## src/rtl/fb_pixel_writer_pkg.sv

```systemverilog
// Shared frame-buffer geometry, pixel-code type and writer FSM states.
package fb_pkg;

  localparam int H_PIXELS = 640;
  localparam int V_PIXELS = 480;
  localparam int FB_DEPTH = H_PIXELS * V_PIXELS;
  localparam int DATA_W   = 3;
  localparam int ADDR_W   = 19;
  localparam int SUM_W    = 24;

  typedef logic [DATA_W-1:0] pix_code_t;

  typedef enum logic [1:0] {
    CLEAR,
    WAIT_SOF,
    WRITE
  } wr_state_t;

endpackage

```

## src/rtl/fb_pixel_writer_if.sv

```systemverilog
// Raster pixel-code stream from the renderer into the frame-buffer writer (valid/ready, SOF marker).
interface fb_pixel_writer_if #(
  parameter int DATA_W = fb_pkg::DATA_W
);

  logic              pix_valid;
  logic              pix_sof;
  logic [DATA_W-1:0] pix_data;
  logic              pix_ready;

  modport master (output pix_valid, output pix_sof, output pix_data, input  pix_ready);
  modport slave  (input  pix_valid, input  pix_sof, input  pix_data, output pix_ready);

endinterface

```

## src/rtl/fb_pixel_writer_addr_counter.sv

```systemverilog
// Frame-buffer address counter shared by the zero-fill and pixel-write paths.
// load0 forces the base to 0 before an optional increment; increments wrap after DEPTH-1.
module fb_addr_counter #(
  parameter int ADDR_W = fb_pkg::ADDR_W,
  parameter int DEPTH  = fb_pkg::FB_DEPTH
) (
  input  logic              clock,
  input  logic              reset_n,
  input  logic              load0,
  input  logic              inc,
  output logic [ADDR_W-1:0] addr,
  output logic              last
);

  localparam logic [ADDR_W-1:0] LAST_ADDR = ADDR_W'(DEPTH - 1);

  logic [ADDR_W-1:0] base;

  assign base = load0 ? '0 : addr;
  assign last = (addr == LAST_ADDR);

  always_ff @(posedge clock) begin
    if (!reset_n) begin
      addr <= '0;
    end else if (inc) begin
      addr <= (base == LAST_ADDR) ? '0 : base + 1'b1;
    end else begin
      addr <= base;
    end
  end

endmodule

```

## src/rtl/fb_pixel_writer.sv

```systemverilog
// Frame-buffer write side: zero-fill, then raster pixel writes; BRAM write one cycle after accept.
// pix_ready is low only while clearing; optional frame checksum output under FB_WRITER_CHECKSUM_EN.
module fb_pixel_writer #(
  parameter int H_PIXELS = fb_pkg::H_PIXELS,
  parameter int V_PIXELS = fb_pkg::V_PIXELS,
  parameter int DATA_W   = fb_pkg::DATA_W,
  parameter int ADDR_W   = fb_pkg::ADDR_W
) (
  input  logic              clock,
  input  logic              reset_n,
  input  logic              clear_req,
  fb_pixel_writer_if.slave  pix,
  output logic              bram_we,
  output logic [ADDR_W-1:0] bram_addr,
  output logic [DATA_W-1:0] bram_din,
  output logic              ready,
  output logic              busy,
  output logic              sof_err,
  output logic [15:0]       frame_count
`ifdef FB_WRITER_CHECKSUM_EN
  ,
  output logic [23:0]       frame_sum
`endif
);

  import fb_pkg::*;

  localparam int FRAME_PIX = H_PIXELS * V_PIXELS;

  wr_state_t         state;
  wr_state_t         state_nxt;
  logic [ADDR_W-1:0] addr;
  logic              last;
  logic              load0;
  logic              inc;
  logic              accept;
  logic              pix_wr;
  logic              restart;
  logic              frame_done;

  fb_addr_counter #(
    .ADDR_W (ADDR_W),
    .DEPTH  (FRAME_PIX)
  ) u_addr (
    .clock   (clock),
    .reset_n (reset_n),
    .load0   (load0),
    .inc     (inc),
    .addr    (addr),
    .last    (last)
  );

  assign pix.pix_ready = (state != CLEAR);
  assign busy          = (state != WAIT_SOF);
  assign accept        = pix.pix_valid & pix.pix_ready;

  always_ff @(posedge clock) begin
    if (!reset_n) begin
      state <= CLEAR;
    end else begin
      state <= state_nxt;
    end
  end

  always_comb begin
    state_nxt  = state;
    load0      = 1'b0;
    inc        = 1'b0;
    pix_wr     = 1'b0;
    restart    = 1'b0;
    frame_done = 1'b0;
    case (state)
      CLEAR: begin
        inc = 1'b1;
        if (last) state_nxt = WAIT_SOF;
      end
      WAIT_SOF: begin
        if (accept && pix.pix_sof) begin
          pix_wr    = 1'b1;
          restart   = 1'b1;
          load0     = 1'b1;
          inc       = 1'b1;
          state_nxt = WRITE;
        end
      end
      WRITE: begin
        if (accept) begin
          pix_wr = 1'b1;
          inc    = 1'b1;
          // An SOF inside a frame wins over frame completion: restart at address 0.
          if (pix.pix_sof) begin
            restart = 1'b1;
            load0   = 1'b1;
          end else if (last) begin
            frame_done = 1'b1;
            state_nxt  = WAIT_SOF;
          end
        end
      end
      default: state_nxt = CLEAR;
    endcase
    // Clear overrides everything except the write of a pixel accepted this cycle.
    if (clear_req) begin
      state_nxt = CLEAR;
      load0     = 1'b1;
      inc       = 1'b0;
    end
  end

  always_ff @(posedge clock) begin
    if (!reset_n) begin
      bram_we     <= 1'b0;
      bram_addr   <= '0;
      bram_din    <= '0;
      ready       <= 1'b0;
      sof_err     <= 1'b0;
      frame_count <= '0;
    end else begin
      bram_we   <= (state == CLEAR) | pix_wr;
      bram_addr <= restart ? '0 : addr;
      bram_din  <= pix_wr ? pix.pix_data : '0;
      if (restart && (state == WRITE) && (addr != '0)) sof_err <= 1'b1;
      if (frame_done) frame_count <= frame_count + 16'd1;
      if (clear_req) begin
        ready <= 1'b0;
      end else if (frame_done) begin
        ready <= 1'b1;
      end
    end
  end

`ifdef FB_WRITER_CHECKSUM_EN
  logic [SUM_W-1:0] run_sum;

  always_ff @(posedge clock) begin
    if (!reset_n || clear_req) begin
      run_sum   <= '0;
      frame_sum <= '0;
    end else if (pix_wr) begin
      run_sum <= restart ? SUM_W'(pix.pix_data) : run_sum + SUM_W'(pix.pix_data);
      if (frame_done) frame_sum <= run_sum + SUM_W'(pix.pix_data);
    end
  end
`endif

endmodule

```

## src/flat_wrapper.sv

```systemverilog
// flat-port wrapper written by rule: the top's interface ports become plain ports
module fb_pixel_writer_flat import fb_pkg::*;
#(
  parameter int H_PIXELS = fb_pkg::H_PIXELS,
  parameter int V_PIXELS = fb_pkg::V_PIXELS,
  parameter int DATA_W   = fb_pkg::DATA_W,
  parameter int ADDR_W   = fb_pkg::ADDR_W
)
  (clock, reset_n, clear_req, bram_we, bram_addr, bram_din, ready, busy, sof_err, frame_count, pix_pix_valid, pix_pix_sof, pix_pix_data, pix_pix_ready);
  fb_pixel_writer_if #(.DATA_W(DATA_W)) pix_i ();
  input  logic clock;
  input  logic reset_n;
  input  logic clear_req;
  output logic bram_we;
  output logic [ADDR_W-1:0] bram_addr;
  output logic [DATA_W-1:0] bram_din;
  output logic ready;
  output logic busy;
  output logic sof_err;
  output logic [15:0] frame_count;
  input wire logic [$bits(pix_i.pix_valid)-1:0] pix_pix_valid;
  input wire logic [$bits(pix_i.pix_sof)-1:0] pix_pix_sof;
  input wire logic [$bits(pix_i.pix_data)-1:0] pix_pix_data;
  output wire logic [$bits(pix_i.pix_ready)-1:0] pix_pix_ready;
  assign pix_i.pix_valid = pix_pix_valid;
  assign pix_i.pix_sof = pix_pix_sof;
  assign pix_i.pix_data = pix_pix_data;
  assign pix_pix_ready = pix_i.pix_ready;
  fb_pixel_writer #(.H_PIXELS(H_PIXELS), .V_PIXELS(V_PIXELS), .DATA_W(DATA_W), .ADDR_W(ADDR_W)) u_core (.clock(clock), .reset_n(reset_n), .clear_req(clear_req), .pix(pix_i), .bram_we(bram_we), .bram_addr(bram_addr), .bram_din(bram_din), .ready(ready), .busy(busy), .sof_err(sof_err), .frame_count(frame_count));
endmodule
```

## config.mk

```make
export PLATFORM = ihp-sg13g2
export DESIGN_NAME = fb_pixel_writer_flat
export DESIGN_NICKNAME = d
export VERILOG_FILES = /design/src/rtl/fb_pixel_writer_pkg.sv /design/src/rtl/fb_pixel_writer_if.sv /design/src/rtl/fb_pixel_writer_addr_counter.sv /design/src/rtl/fb_pixel_writer.sv /design/src/flat_wrapper.sv
export SDC_FILE = /design/constraint.sdc
export NUM_CORES = 1
export LEC_CHECK = 0
export ABC_CLOCK_PERIOD_IN_PS = 3300
export BUFFER_PORTS_ARGS = -buffer_cell sg13g2_buf_1
export CAP_MARGIN = 20
export CORE_MARGIN = 17
export CORE_UTILIZATION = 45
export DETAILED_ROUTE_END_ITERATION = 6
export PLACE_DENSITY = 0.7
export SLEW_MARGIN = 20
export SYNTH_ARGS = -nofsm -noshare
export SYNTH_HDL_FRONTEND = slang
export SYNTH_SLANG_ARGS = --single-unit
```

## constraint.sdc

```tcl
create_clock -name clock -period 3.3 [get_ports clock]
set_input_delay 0.33 -clock clock [delete_from_list [all_inputs] [get_ports clock]]
set_output_delay 0.33 -clock clock [all_outputs]
set_load 0.05 [all_outputs]
```

After elaboration in Yosys (flattened, before gate mapping). Cells that the tools add are included.

Add/sub/neg operators: 2. Equal/unequal tests: 8. Mux-type cells: 21. Bitwise operators: 3. Reductions and logical operators: 10.

Operator list (count): $mux 19 (3); $eq 19x19->1 const B (2); $add 19x1->19 const B (1); $reduce_bool 19->1 (1); $add 16x1->16 const B (1); $mux 1 (10); $mux 2 (4); $ne 2x1->1 const B (3); $pmux 2 s3 (1); $pmux 1 s2 (2); $reduce_or 2->1 (2); $logic_and 1x1->1 (3); $pmux 1 s3 (1); $reduce_and 3->1 (1); $eq 2x1->1 const B (1); $eq 2x2->1 const B (1); $logic_not 2->1 (1); $ne 2x2->1 const B (1); $reduce_and 2->1 (1); $reduce_bool 2->1 (1); $and 1x1->1 (1); $not 1->1 (1); $or 1x1->1 (1).

Flip-flop bits (word level): 62. Input bits: 8. Output and inout bits: 43. Word-level logic and storage cells: 52.

Logic depth before layout (Yosys ltp). Gate-level depths: netlist (run 1).

Depth after elaboration: 10. Gate-level depth with buffers: 8.

Modules after synthesis. From an unflattened synthesis (run 1), not the netlist that was laid out.

Cell total of the unflattened synthesis: 285. Area, all modules: 5259.9 sq um.

Modules (own cells, without submodules): fb_pixel_writer (times used 1, cells each 181, area an instance 3469.1 sq um); fb_addr_counter (times used 1, cells each 104, area an instance 1790.8 sq um).

Worst setup path before layout (run 1). OpenSTA, ideal clock, no wires.

Kind: register -> register. From: reg u_core.frame_count[1]. To: reg u_core.frame_count[15]. Arrival: 1.256 ns. Data required time: 3.177 ns. Slack: 1.921 ns. Cell stages (with the launch flop): 6. Cell sequence: dfrbpq_1 -> nand4_1 -> nor4_1 -> nand3_1 -> or3_1 -> a21oi_1.

Longest elaborated chain between the ends: 1.

RTL lines: start, declared (line fb_pixel_writer.sv:19) `output logic [15:0] frame_count`; start signal, assigned (line fb_pixel_writer.sv:123) `if (frame_done) frame_count <= frame_count + 16'd1;`; $add 16x1->16 (line fb_pixel_writer.sv:123).

No other way between the ends. A chain may end at the register's enable or synchronous reset.

Final worst setup path (run 1).
From: reg u_core.u_addr.addr[2]. To: reg u_core.frame_count[15].

Longest elaborated chain between the ends: 5.

RTL lines: start, declared (line fb_pixel_writer_addr_counter.sv:11) `output logic [ADDR_W-1:0] addr,`; start signal, assigned (line fb_pixel_writer_addr_counter.sv:26) `addr <= (base == LAST_ADDR) ? '0 : base + 1'b1;`; start signal, assigned (line fb_pixel_writer_addr_counter.sv:28) `addr <= base;`; $eq 19x19->1 (line fb_pixel_writer_addr_counter.sv:20) `assign last = (addr == LAST_ADDR);`; $mux 1 (line fb_pixel_writer.sv:94) `end else if (last) begin`; $mux 1 (line fb_pixel_writer.sv:91) `if (pix.pix_sof) begin`; $mux 1 (line fb_pixel_writer.sv:87) `if (accept) begin`; $mux 1 (line fb_pixel_writer.sv:72) `case (state)`.

No other way between the ends.

==> results of run 1 <==
[cells by family after synthesis]
kind of cell / synth area share
muxes: 0.0167
DFF: 0.558
AOI/OAI and AO/OA: 0.0603
and+or+nand+nor: 0.286
other: 0.00133
xor gates and xnor gates: 0.0453
buffers and inverters: 0.0320
[power by group through the flow]
stage / logic, mW / registers, mW / clock network [mW]
final: 0.0305 / 1.02 / 0.567
after global routing: 0.0350 / 1.02 / 0.618
after CTS: 0.0298 / 1.02 / 0.582
after detailed placement: 0.0298 / 1.03 / 0
after global placement: 0.0295 / 1.03 / 0
after floorplan: 0.0184 / 1.03 / 0
[registers in the layout, summed over array words and instances (netlist names)]
| name | count |
|---|---|
| u_core.bram_addr | 19 |
| u_core.u_addr.addr | 19 |
| u_core.frame_count | 16 |
| u_core.bram_din | 3 |
| u_core.state | 2 |
| u_core.bram_we | 1 |
| u_core.ready | 1 |
| u_core.sof_err | 1 |
[metrics by stage]
stage / area (um^2) / utilization
2_1_floorplan: 5880 / -
3_3_place_gp: 6210 / 0.536
3_5_place_dp: 6210 / 0.536
4_1_cts: 6620 / 0.571
5_1_grt: 6620 / 0.571
6_report: 6620 / 0.571
[worst paths after layout]
kind,end,slack [ns],cells after the start
worst min-delay path,u_core.bram_din[0],0.14,2
worst min register to register,u_core.bram_addr[12],0.28,1
worst max-delay path,u_core.frame_count[15],1.70,6
worst max register to register,u_core.frame_count[15],1.70,6
[routing by layer]
layer,vias to the layer above,routed length (um)
Metal5,-,0
Metal4,0,258
Metal3,55,3870
Metal2,957,4720
Metal1,1307,-
[final cells by class]
cell class | count | area, um^2 | area share
Clock inverter | 2 | 10.9 | 0.00165
Clock buffer | 17 | 392 | 0.0592
Sequential cell | 62 | 3040 | 0.459
Tie cell | 62 | 450 | 0.0680
Inverter | 6 | 32.7 | 0.00494
Timing Repair Buffer | 65 | 472 | 0.0713
Multi-Input combinational cell | 220 | 2220 | 0.336
[placed cells by master (no fill, tap or decap), types with 10 or more instances in the layout]
cell,count
nand2_1,23
nor2_1,25
nand4_1,22
buf_8,16
nand3_1,12
dfrbpq_1,62
o21ai_1,12
or3_1,10
buf_1,65
a21oi_1,20
tiehi,62
xor2_1,10
and2_1,35
[worst max-delay path: stages (launching register included)]
cell and delay [ns]:
dfrbpq_1 0.24, nand4_1 0.27, nor4_2 0.31, buf_1 0.22
nand3_1 0.18, or3_1 0.18, a21oi_1 0.07
==> impl_results.md, run 1 <==
* Setup violators final at 0
* Via count at between 2000 and 2500
* Hold Vio Cnt, Final at 0
* YS warnings at 1
* Final setup TNS at 0 ns
* Largest net degree at the start of global routing at 17
* Final worst slack at around 1.7 ns
* Hold Buf Count CTS at 0
* Clock Power Share at 0.350
* 1st-iter DRT viols at between 200 and 250
* Switching power at between 0.2 and 0.25 mW
* Final min period at approximately 1.6 ns
* Worst-Skew Late Latency at around 0.33 ns
* CTS tree: built
* Commonest cells in the synthesized netlist: 62 x dfrbpq_1, 35 x and2_1, 25 x nor2_1
* Nets at 442
* Slew headroom at 0.858
* Metal3 GRT Util at 0.104
* Switching Share at 0.139
* Final non-filler cell total at between 400 and 500
* Area delta synth->final at 21.6%
* IO buf count at 50
* Ant. Diodes at 0
* Drt wl/cell at 20.4 um
* Detailed Place HPWL at 6860 um
* R2R Path Start: u_core.u_addr.addr[2]
* Post-Syn Area at about 0.0054 mm^2
* N_taps at 0
* Vias in the first global route at ~2400
* Req. time, crit path at 3.50 ns
* Synthesized instance count at slightly above 300
* Die ar. at 0.0207 mm^2
* Drt drc at 0
* Synth Flop Type: dfrbpq_1
* Syn_area_per_cell at around 18 um^2
* Post-Route WL at between 8000 and 9000 um
* Busiest grt layer: Metal2
* Setup bufs post-CTS at 0
* Period utilization at 0.485
* Failing checks: max-fanout violations
* Synth area leaders: dfrbpq_1 56%, and2_1 5.8%, nand4_1 4.4%
* Min-delay worst type: in -> reg
* Post-cts resize count at 0
* First-pass GRT wire length at between 10000 and 15000 um
* Logic pwr share at 0.019
* Synth unique cells at 31
* Fmax at between 600 and 700 MHz
* PD cells at roughly 240 mW/mm^2
* Outcome: finished, violations left
* Setup crit start: u_core.u_addr.addr[2]
* Post-synthesis sequential area ratio at 0.558
* CTS Sinks at between 60 and 70
* Bufs on Longest Clock Path at 2
* Count leader, synth: dfrbpq_1
* CP Launch Type: register
* Die width at approximately 140 um
* All-Layer GR Usage at 0.0644
* Post-placement cell count at 415
* Max-fanout violation count at 1
* Die height at about 140 um
* Global placement routability congestion at about 0.5
* Fill count at around 640
* GRT overflow at 0
* Maximum vdd ir drop at between 3 and 4 mV
* Crit end category: register
* RSZ-0062 raised after global routing: false
* Cell Int Power at between 1 and 1.5 mW
* Root buffer cell: buf_4
* Crit-path max FO at 8
* Max-cap viol count at 0
* Crit path arrival time at 1.80 ns
* Core area at roughly 0.012 mm^2
* Cts bufs inserted at 17
* Metal4 usage at 0.00113
* Yosys top cell by area: dfrbpq_1
* Worst Tran Pin Value at 0.355 ns
* CTS H-Tree Depth at 4
* WHS at about 0.14 ns
* Worst-path clk slew at ~0.030 ns
* Final Total Pwr at 1.62 mW
* Antenna Nets Post-Route at 0
* Setup Skew at approximately 0.0037 ns
* GRT Metal2 Usage at 0.159
* Share of power burned in registers at 0.631
* Num ports at slightly above 50
* Initial Util at 0.470
* Slew Limit Fails at 0
* Number of synthesized register bits at 62
* Leakage at roughly 340 nW
* Layout cell share with drive strength beyond 1 at 0.0438
* Critical path type: reg -> reg
* Row cnt at 28
* DP Worst Slack at 1.69 ns
* Vias per std cell at between 5 and 6
* Hold Startpoint: pix_pix_data[0]
* First-pass DRT Iterations at 4
* Initial antenna violation count at 0
* Share of the synthesized area in the top cell type at 0.558
Note: power is estimated with default switching activity, not from simulation.
==> inputs of run 2 (changes only) <==
ABC_AREA = 1   (was unset)
ABC_CLOCK_PERIOD_IN_PS = 1500   (was 3300)
clock period = 1.5 ns   (was 3.3 ns; I/O delays follow)
==> run 2 against run 1 <==
Effect of this change: sequential power increased by 120%; the flow still finishes with violations (max-fanout violations); via count increased by 14%; area after synthesis decreased by 1.4%; clock power increased by 120%; final area increased by 7.5%; synthesized cell count increased by 16%.
==> impl_results.md, run 2 <==
* Outcome: finished, violations left (unchanged)
* Failing checks: max-fanout violations (unchanged)
* GRT overflow at 0 (unchanged)
* PD cells at 503 mW/mm^2 (was 244 mW/mm^2)
* Hold Vio Cnt, Final at 0 (unchanged)
* Share of the synthesized area in the top cell type at 0.566 (was 0.558)
* DP Worst Slack at -0.0556 ns (was 1.69 ns)
* 1st-iter DRT viols at 146 (was 225)
* Metal4 usage at 0 (was 0.00113)
* Count leader, synth: nor2_1 (was dfrbpq_1)
* Worst path slowest cell: nand4_1 (was nor4_2)
* All-Layer GR Usage at 0.0670 (was 0.0644)
* N_taps at 0 (unchanged)
* GRT Metal2 Usage at 0.172 (was 0.159)
* Share of power burned in registers at 0.627 (was 0.631)
* Final Cell Area at 0.00711 mm^2 (was 0.00662 mm^2)
* Final setup TNS at 0 ns (unchanged)
* Area delta synth->final at 32.6% (was 21.6%)
* Synth area leaders: dfrbpq_1 57%, nor2_1 8.9%, nand2_1 6.2% (was dfrbpq_1 56%, and2_1 5.8%, nand4_1 4.4%)
* Max-fanout violation count at 1 (unchanged)
* Post-placement cell count at 499 (was 415)
* Worst-Skew Late Latency at 0.33 ns (about the same)
* Vias per std cell at 4.94 (was 5.34)
* Final min period at 1.48 ns (was 1.60 ns)
* Most frequent cells in the layout: 106 x buf_1, 62 x tiehi, 58 x nor2_1 (was 65 x buf_1, 62 x dfrbpq_1, 62 x tiehi)
* Row cnt at 28 (unchanged)
* Largest net degree at the start of global routing at 17 (unchanged)
* Leakage at 295 nW (was 335 nW)
* CP cell instances: inv_4, buf_1, nand3_1, nand3_1, nand3_1, nor2_2, nand4_1, nor3_2, buf_2, o21ai_1, a21oi_1 (was nand4_1, nor4_2, buf_1, nand3_1, or3_1, a21oi_1)
* Top Registers: u_core.bram_addr x19, u_core.u_addr.addr x19, u_core.frame_count x16 (unchanged)
* Vias in the first global route at 2610 (was 2430)
* First-pass GRT wire length at 15200 um (was 14600 um)
* Req. time, crit path at 1.71 ns (was 3.50 ns)
* Period utilization at 0.985 (was 0.485)
* CP most frequent cell: nand3_1
* YS warnings at 1 (unchanged)
* First-pass DRT Iterations at 4 (unchanged)
* Logic pwr share at 0.025 (was 0.019)
* Crit path arrival time at 1.69 ns (was 1.80 ns)
* Fmax at 677 MHz (was 624 MHz)
* Cts bufs inserted at 17 (unchanged)
* Die width at 143 um (was 144 um)
* Nets at 545 (was 442)
* Crit-path max FO at 4 (was 8)
* Slew Limit Fails at 0 (unchanged)
* IO buf count at 50 (unchanged)
* Final Total Pwr at 3.58 mW (was 1.62 mW)
* Ant. Diodes at 0 (unchanged)
* Detailed Place HPWL at 7540 um (was 6860 um)
* Post-DP Area at 0.00646 mm^2 (was 0.00621 mm^2)
* Worst Tran Pin Value at 0.230 ns (was 0.355 ns)
* Root buffer cell: buf_4 (unchanged)
* Switching Share at 0.141 (was 0.139)
* Drt wl/cell at 17.8 um (was 20.4 um)
* Synth Flop Type: dfrbpq_1 (unchanged)
* CP Launch Type: register (unchanged)
* Busiest grt layer: Metal2 (unchanged)
* Maximum vdd ir drop at 5.40 mV (was 3.83 mV)
* Layout cell share with drive strength beyond 1 at 0.112 (was 0.0438)
* Post-synthesis sequential area ratio at 0.566 (was 0.558)
* Syn_area_per_cell at 15.3 um^2 (was 18.0 um^2)
* Drt drc at 0 (unchanged)
* RSZ-0062 raised after global routing: true (was false)
* Post-Syn Area at 0.00536 mm^2 (was 0.00544 mm^2)
* Fill count at 653 (was 644)
* CP peak stage delay at 0.21 ns (was 0.31 ns)
* Slew headroom at 0.908 (was 0.858)
* Die height at 143 um (was 144 um)
* Reg-to-reg slack, setup at 0.02 ns (was 1.70 ns)
* Global placement routability congestion at 0.486 (was 0.514)
* Num ports at 51 (unchanged)
* Setup Skew at 0.00684 ns (was 0.00370 ns)
* Die ar. at 0.0205 mm^2 (was 0.0207 mm^2)
* Crit end category: register (unchanged)
* Core area at 0.0115 mm^2 (was 0.0116 mm^2)
* CTS H-Tree Depth at 4 (unchanged)
* Post-Route WL at 9540 um (was 8850 um)
* Worst-path clk slew at 0.03 ns (about the same)
* Min-delay worst type: in -> reg (unchanged)
* Clock Power Share at 0.348 (was 0.350)
* Initial antenna violation count at 0 (unchanged)
* WHS at 0.0410 ns (was 0.144 ns)
* Initial Util at 0.467 (was 0.470)
* Commonest cells in the synthesized netlist: 66 x nor2_1, 62 x dfrbpq_1, 47 x inv_1 (was 62 x dfrbpq_1, 35 x and2_1, 25 x nor2_1)
* Final worst slack at 0.0230 ns (was 1.70 ns)
* Antenna Nets Post-Route at 0 (unchanged)
* Via count at 2655 (was 2319)
* Setup violators final at 0 (unchanged)
* Commonest non-fill, non-tap cell in the layout: buf_1 (unchanged)
* Max-cap viol count at 0 (unchanged)
* Cell Int Power at 3.08 mW (was 1.39 mW)
* CTS tree: built (unchanged)
* Bufs on Longest Clock Path at 2 (unchanged)
* Synthesized instance count at 350 (was 303)
* CTS Sinks at 62 (unchanged)
* Fin util at 0.619 (was 0.571)
* Switching power at 0.504 mW (was 0.226 mW)
* Metal3 GRT Util at 0.103 (was 0.104)
* Synth unique cells at 26 (was 31)
* Final non-filler cell total at 537 (was 434)
* Critical path type: reg -> reg (unchanged)
* Number of synthesized register bits at 62 (unchanged)
* Yosys top cell by area: dfrbpq_1 (unchanged)
run 2: cell count changes after synthesis, moves of 10 or more:
| cell | change |
|---|---|
| nor3_1 | +22 |
| nand2_1 | +23 |
| nand4_1 | -15 |
| and2_1 | -32 |
| inv_1 | +41 |
| nor2_1 | +41 |
| or3_1 | -10 |
run 2: power groups by stage:
stage / registers, mW / clock network (mW) / logic (mW)
floorplan: 2.27 / 0 / 0.0456
global placement: 2.26 / 0 / 0.0765
detailed placement: 2.26 / 0 / 0.0774
CTS: 2.24 / 1.28 / 0.0820
global route: 2.24 / 1.35 / 0.0995
finish: 2.24 / 1.25 / 0.0887
run 2: path summary, 6_finish.rpt:
| kind | start | endpoint | cells after the start |
|---|---|---|---|
| setup / recovery | u_core.state[0] | u_core.u_addr.addr[16] | 11 |
| hold / removal | reset_n | u_core.u_addr.addr[9] | 3 |
| setup reg to reg | u_core.state[0] | u_core.u_addr.addr[16] | 11 |
| hold reg to reg | u_core.frame_count[6] | u_core.frame_count[6] | 2 |
run 2: repair_timing:
| action | in CTS | in global routing |
|---|---|---|
| resized for setup | 1 | 25 |
| hold buffers | 3 | 0 |
| setup buffers | 0 | 16 |
| pin swaps | 0 | 15 |
| endpoints found under the setup margin | 5 | 21 |
| hold endpoints to repair | 3 | 0 |
run 2: logic make-up (layout without fill, tap and decap cells):
kind of cell,Yosys count,after routing,synth area share
AO/OA/AOI/OAI,37,37,0.0639
XOR/XNOR,6,6,0.0162
buffers and inverters,56,182,0.0619
flip-flops,62,62,0.566
other,1,62,0.00135
AND/OR/NAND/NOR,188,188,0.290
run 2: metal layers:
layer,vias up,wire length (um)
Metal2,1127,5280
Metal5,-,0
Metal4,0,270
Metal3,51,3990
Metal1,1477,-
run 2: cell type report:
| class | instances | area, um^2 | area share |
|---|---|---|---|
| Tie cell | 62 | 450 | 0.0633 |
| Timing Repair Buffer | 112 | 860 | 0.121 |
| Clock buffer | 17 | 392 | 0.0551 |
| Inverter | 51 | 296 | 0.0416 |
| Clock inverter | 2 | 10.9 | 0.00153 |
| Multi-Input combinational cell | 231 | 2060 | 0.289 |
| Sequential cell | 62 | 3050 | 0.428 |
run 2: critical path, delay by kind of cell, from the launching register on:
| family | cells | cell delay, ns |
|---|---|---|
| AND/OR/NAND/NOR | 6 | 0.80 |
| flip-flops | 1 | 0.20 |
| AO/OA/AOI/OAI | 2 | 0.13 |
| buffers and inverters | 3 | 0.23 |
==> inputs of run 3 (changes only) <==
GPL_TIMING_DRIVEN = 0   (was unset)
==> run 3 against run 2 <==
Effect of this change: the flow finishes with violations (max-fanout violations, negative setup slack); setup slack lost 0.11 ns; maximum frequency shrank 7.0%; worst hold slack gained 0.042 ns; combinational power grew 3.2%; global-route usage grew 0.075 points; register-to-register slack lost 0.11 ns; non-clock buffer count shrank 1; wire length grew 5.5%; cell count shrank 0.19%; critical path depth grew 1; die area is the same.
==> impl_results.md, run 3 (synthesis gave the netlist of run 2 again) <==
* Min-delay worst type: in -> reg (unchanged)
* Period utilization at 1.06 (was 0.985)
* CP Launch Type: register (unchanged)
* Hold Vio Cnt, Final at 0 (unchanged)
* Drt wl/cell at 18.8 um (was 17.8 um)
* CTS tree: built (unchanged)
* Num ports at 51 (unchanged)
* Final setup TNS at -0.181 ns (was 0 ns)
* Worst-Skew Late Latency at 0.33 ns (about the same)
* Maximum vdd ir drop at 6.29 mV (was 5.40 mV)
* Via count at 2739 (was 2655)
* Largest net degree at the start of global routing at 17 (unchanged)
* Worst-path clk slew at 0.03 ns (about the same)
* Post-placement cell count at 468 (was 499)
* Area delta synth->final at 33.7% (was 32.6%)
* Initial Util at 0.467 (unchanged)
* Die ar. at 0.0205 mm^2 (unchanged)
* Initial antenna violation count at 0 (unchanged)
* RSZ-0062 raised after global routing: true (unchanged)
* Leakage at 298 nW (was 295 nW)
* Global placement routability congestion at 0.484 (was 0.486)
* Detailed Place HPWL at 7260 um (was 7540 um)
* Failing checks: max-fanout violations, negative setup slack (was max-fanout violations)
* Nets at 544 (was 545)
* Drt drc at 0 (unchanged)
* Final Total Pwr at 3.59 mW (was 3.58 mW)
* Post-Route WL at 10100 um (was 9540 um)
* All-Layer GR Usage at 0.0677 (was 0.0670)
* Slew headroom at 0.906 (was 0.908)
* Reg2reg end: u_core.u_addr.addr[16] (unchanged)
* Req. time, crit path at 1.70 ns (was 1.71 ns)
* Worst Tran Pin Value at 0.237 ns (was 0.230 ns)
* Final min period at 1.59 ns (was 1.48 ns)
* Die height at 143 um (unchanged)
* CTS H-Tree Depth at 4 (unchanged)
* Setup Skew at 0.00282 ns (was 0.00684 ns)
* Top layer in use: Metal4 (unchanged)
* Max-cap viol count at 0 (unchanged)
* Ant. Diodes at 0 (unchanged)
* Crit end category: register (unchanged)
* Worst setup path end: u_core.u_addr.addr[16] (unchanged)
* 1st-iter DRT viols at 205 (was 146)
* Root buffer cell: buf_4 (unchanged)
* Die width at 143 um (unchanged)
* N_taps at 0 (unchanged)
* Post-DP Area at 0.00622 mm^2 (was 0.00646 mm^2)
* Most frequent cells in the layout: 100 x buf_1, 62 x tiehi, 58 x nor2_1 (was 106 x buf_1, 62 x tiehi, 58 x nor2_1)
* Outcome: finished, violations left (unchanged)
* CP peak stage delay at 0.21 ns (about the same)
* Final non-filler cell total at 536 (was 537)
* Wire length on Metal3 at 4120 um (was 3990 um)
* Fmax at 629 MHz (was 677 MHz)
* CTS Sinks at 62 (unchanged)
* Slew Limit Fails at 0 (unchanged)
* Antenna Nets Post-Route at 0 (unchanged)
* GRT overflow at 0 (unchanged)
* First-pass GRT wire length at 15400 um (was 15200 um)
* CP cell instances: inv_4, nand2_2, nor2_2, nor3_2, buf_2, nand3_1, nor2_2, nand4_1, nor3_2, buf_2, o21ai_1, a21oi_1 (was inv_4, buf_1, nand3_1, nand3_1, nand3_1, nor2_2, nand4_1, nor3_2, buf_2, o21ai_1, a21oi_1)
* Bufs on Longest Clock Path at 2 (unchanged)
* Core area at 0.0115 mm^2 (unchanged)
* R2R Path Start: u_core.state[0] (unchanged)
* Setup violators final at 5 (was 0)
* DP Worst Slack at -0.328 ns (was -0.0556 ns)
* PD cells at 500 mW/mm^2 (was 503 mW/mm^2)
* Worst Reg-to-Reg Cells at 12 (was 11)
* Layout cell share with drive strength beyond 1 at 0.136 (was 0.112)
* Max-fanout violation count at 1 (unchanged)
* First-pass DRT Iterations at 4 (unchanged)
* Critical path type: reg -> reg (unchanged)
* Vias in the first global route at 2608 (was 2610)
* Row cnt at 28 (unchanged)
* Final Cell Area at 0.00717 mm^2 (was 0.00711 mm^2)
* Reg-to-reg slack, setup at -0.09 ns (was 0.02 ns)
* Worst path slowest cell: dfrbpq_2 (was nand4_1)
* DRT Metal2 WL at 5460 um (was 5280 um)
* Setup crit start: u_core.state[0] (unchanged)
* Top Registers: u_core.bram_addr x19, u_core.u_addr.addr x19, u_core.frame_count x16 (unchanged)
* Crit-path max FO at 5 (was 4)
* Vias per std cell at 5.11 (was 4.94)
* Crit path arrival time at 1.79 ns (was 1.69 ns)
* Cts bufs inserted at 17 (unchanged)
* Metal4 routed WL at 491 um (was 270 um)
* IO buf count at 50 (unchanged)
* Commonest non-fill, non-tap cell in the layout: buf_1 (unchanged)
* Final worst slack at -0.0889 ns (was 0.0230 ns)
run 3: per-stage QoR:
step	util	hold slack, ns
after global placement	0.538	0.288
after detailed placement	0.542	0.295
after CTS	0.595	0.0712
after global routing	0.625	0.0779
final	0.625	0.0829
after floorplan	-	0.240
run 3: power breakdown:
group          switching (mW)  internal [mW]
clock network           0.448          0.805
logic                  0.0634         0.0280
registers             0.00165           2.24
total                   0.513           3.08
run 3: area by class of cell:
cell class                      count  area (um^2)
Fill cell                         613         4310
Sequential cell                    62         3050
Multi-Input combinational cell    231         2100
Timing Repair Buffer              106          829
Tie cell                           62          450
Clock buffer                       17          392
Inverter                           51          292
Buffer                              5         43.5
Clock inverter                      2         10.9
run 3: timing repair:
action	in CTS	in global routing
hold buffers	3	0
gates cloned	0	0
pin swaps	8	22
hold endpoints to repair	3	0
resized for setup	11	29
setup buffers	14	34
setup endpoints to repair	19	18
run 3: critical path: cells and delay by family, from the launching register on:
family | cells | cell delay (ns)
simple gates | 7 | 0.87
compound gates | 2 | 0.12
flops | 1 | 0.21
buf+inv | 3 | 0.27
run 3: layer usage:
layer,GRT usage,up-vias
Metal5,0,-
Metal2,0.178,1180
Metal3,0.0999,79
Metal1,-,1480
Metal4,0.00204,0
run 3: worst min-delay path by stage:
| stage | from | to | slack, ns | cells after the start |
|---|---|---|---|---|
| after global placement | u_core.sof_err | u_core.sof_err | 0.29 | 2 |
| final | reset_n | u_core.state[1] | 0.08 | 3 |
| after global routing | reset_n | u_core.ready | 0.08 | 3 |
| after floorplan | pix_pix_data[0] | u_core.bram_din[0] | 0.24 | 1 |
| after detailed placement | u_core.u_addr.addr[5] | u_core.bram_addr[5] | 0.29 | 2 |
| after CTS | reset_n | u_core.state[1] | 0.07 | 3 |
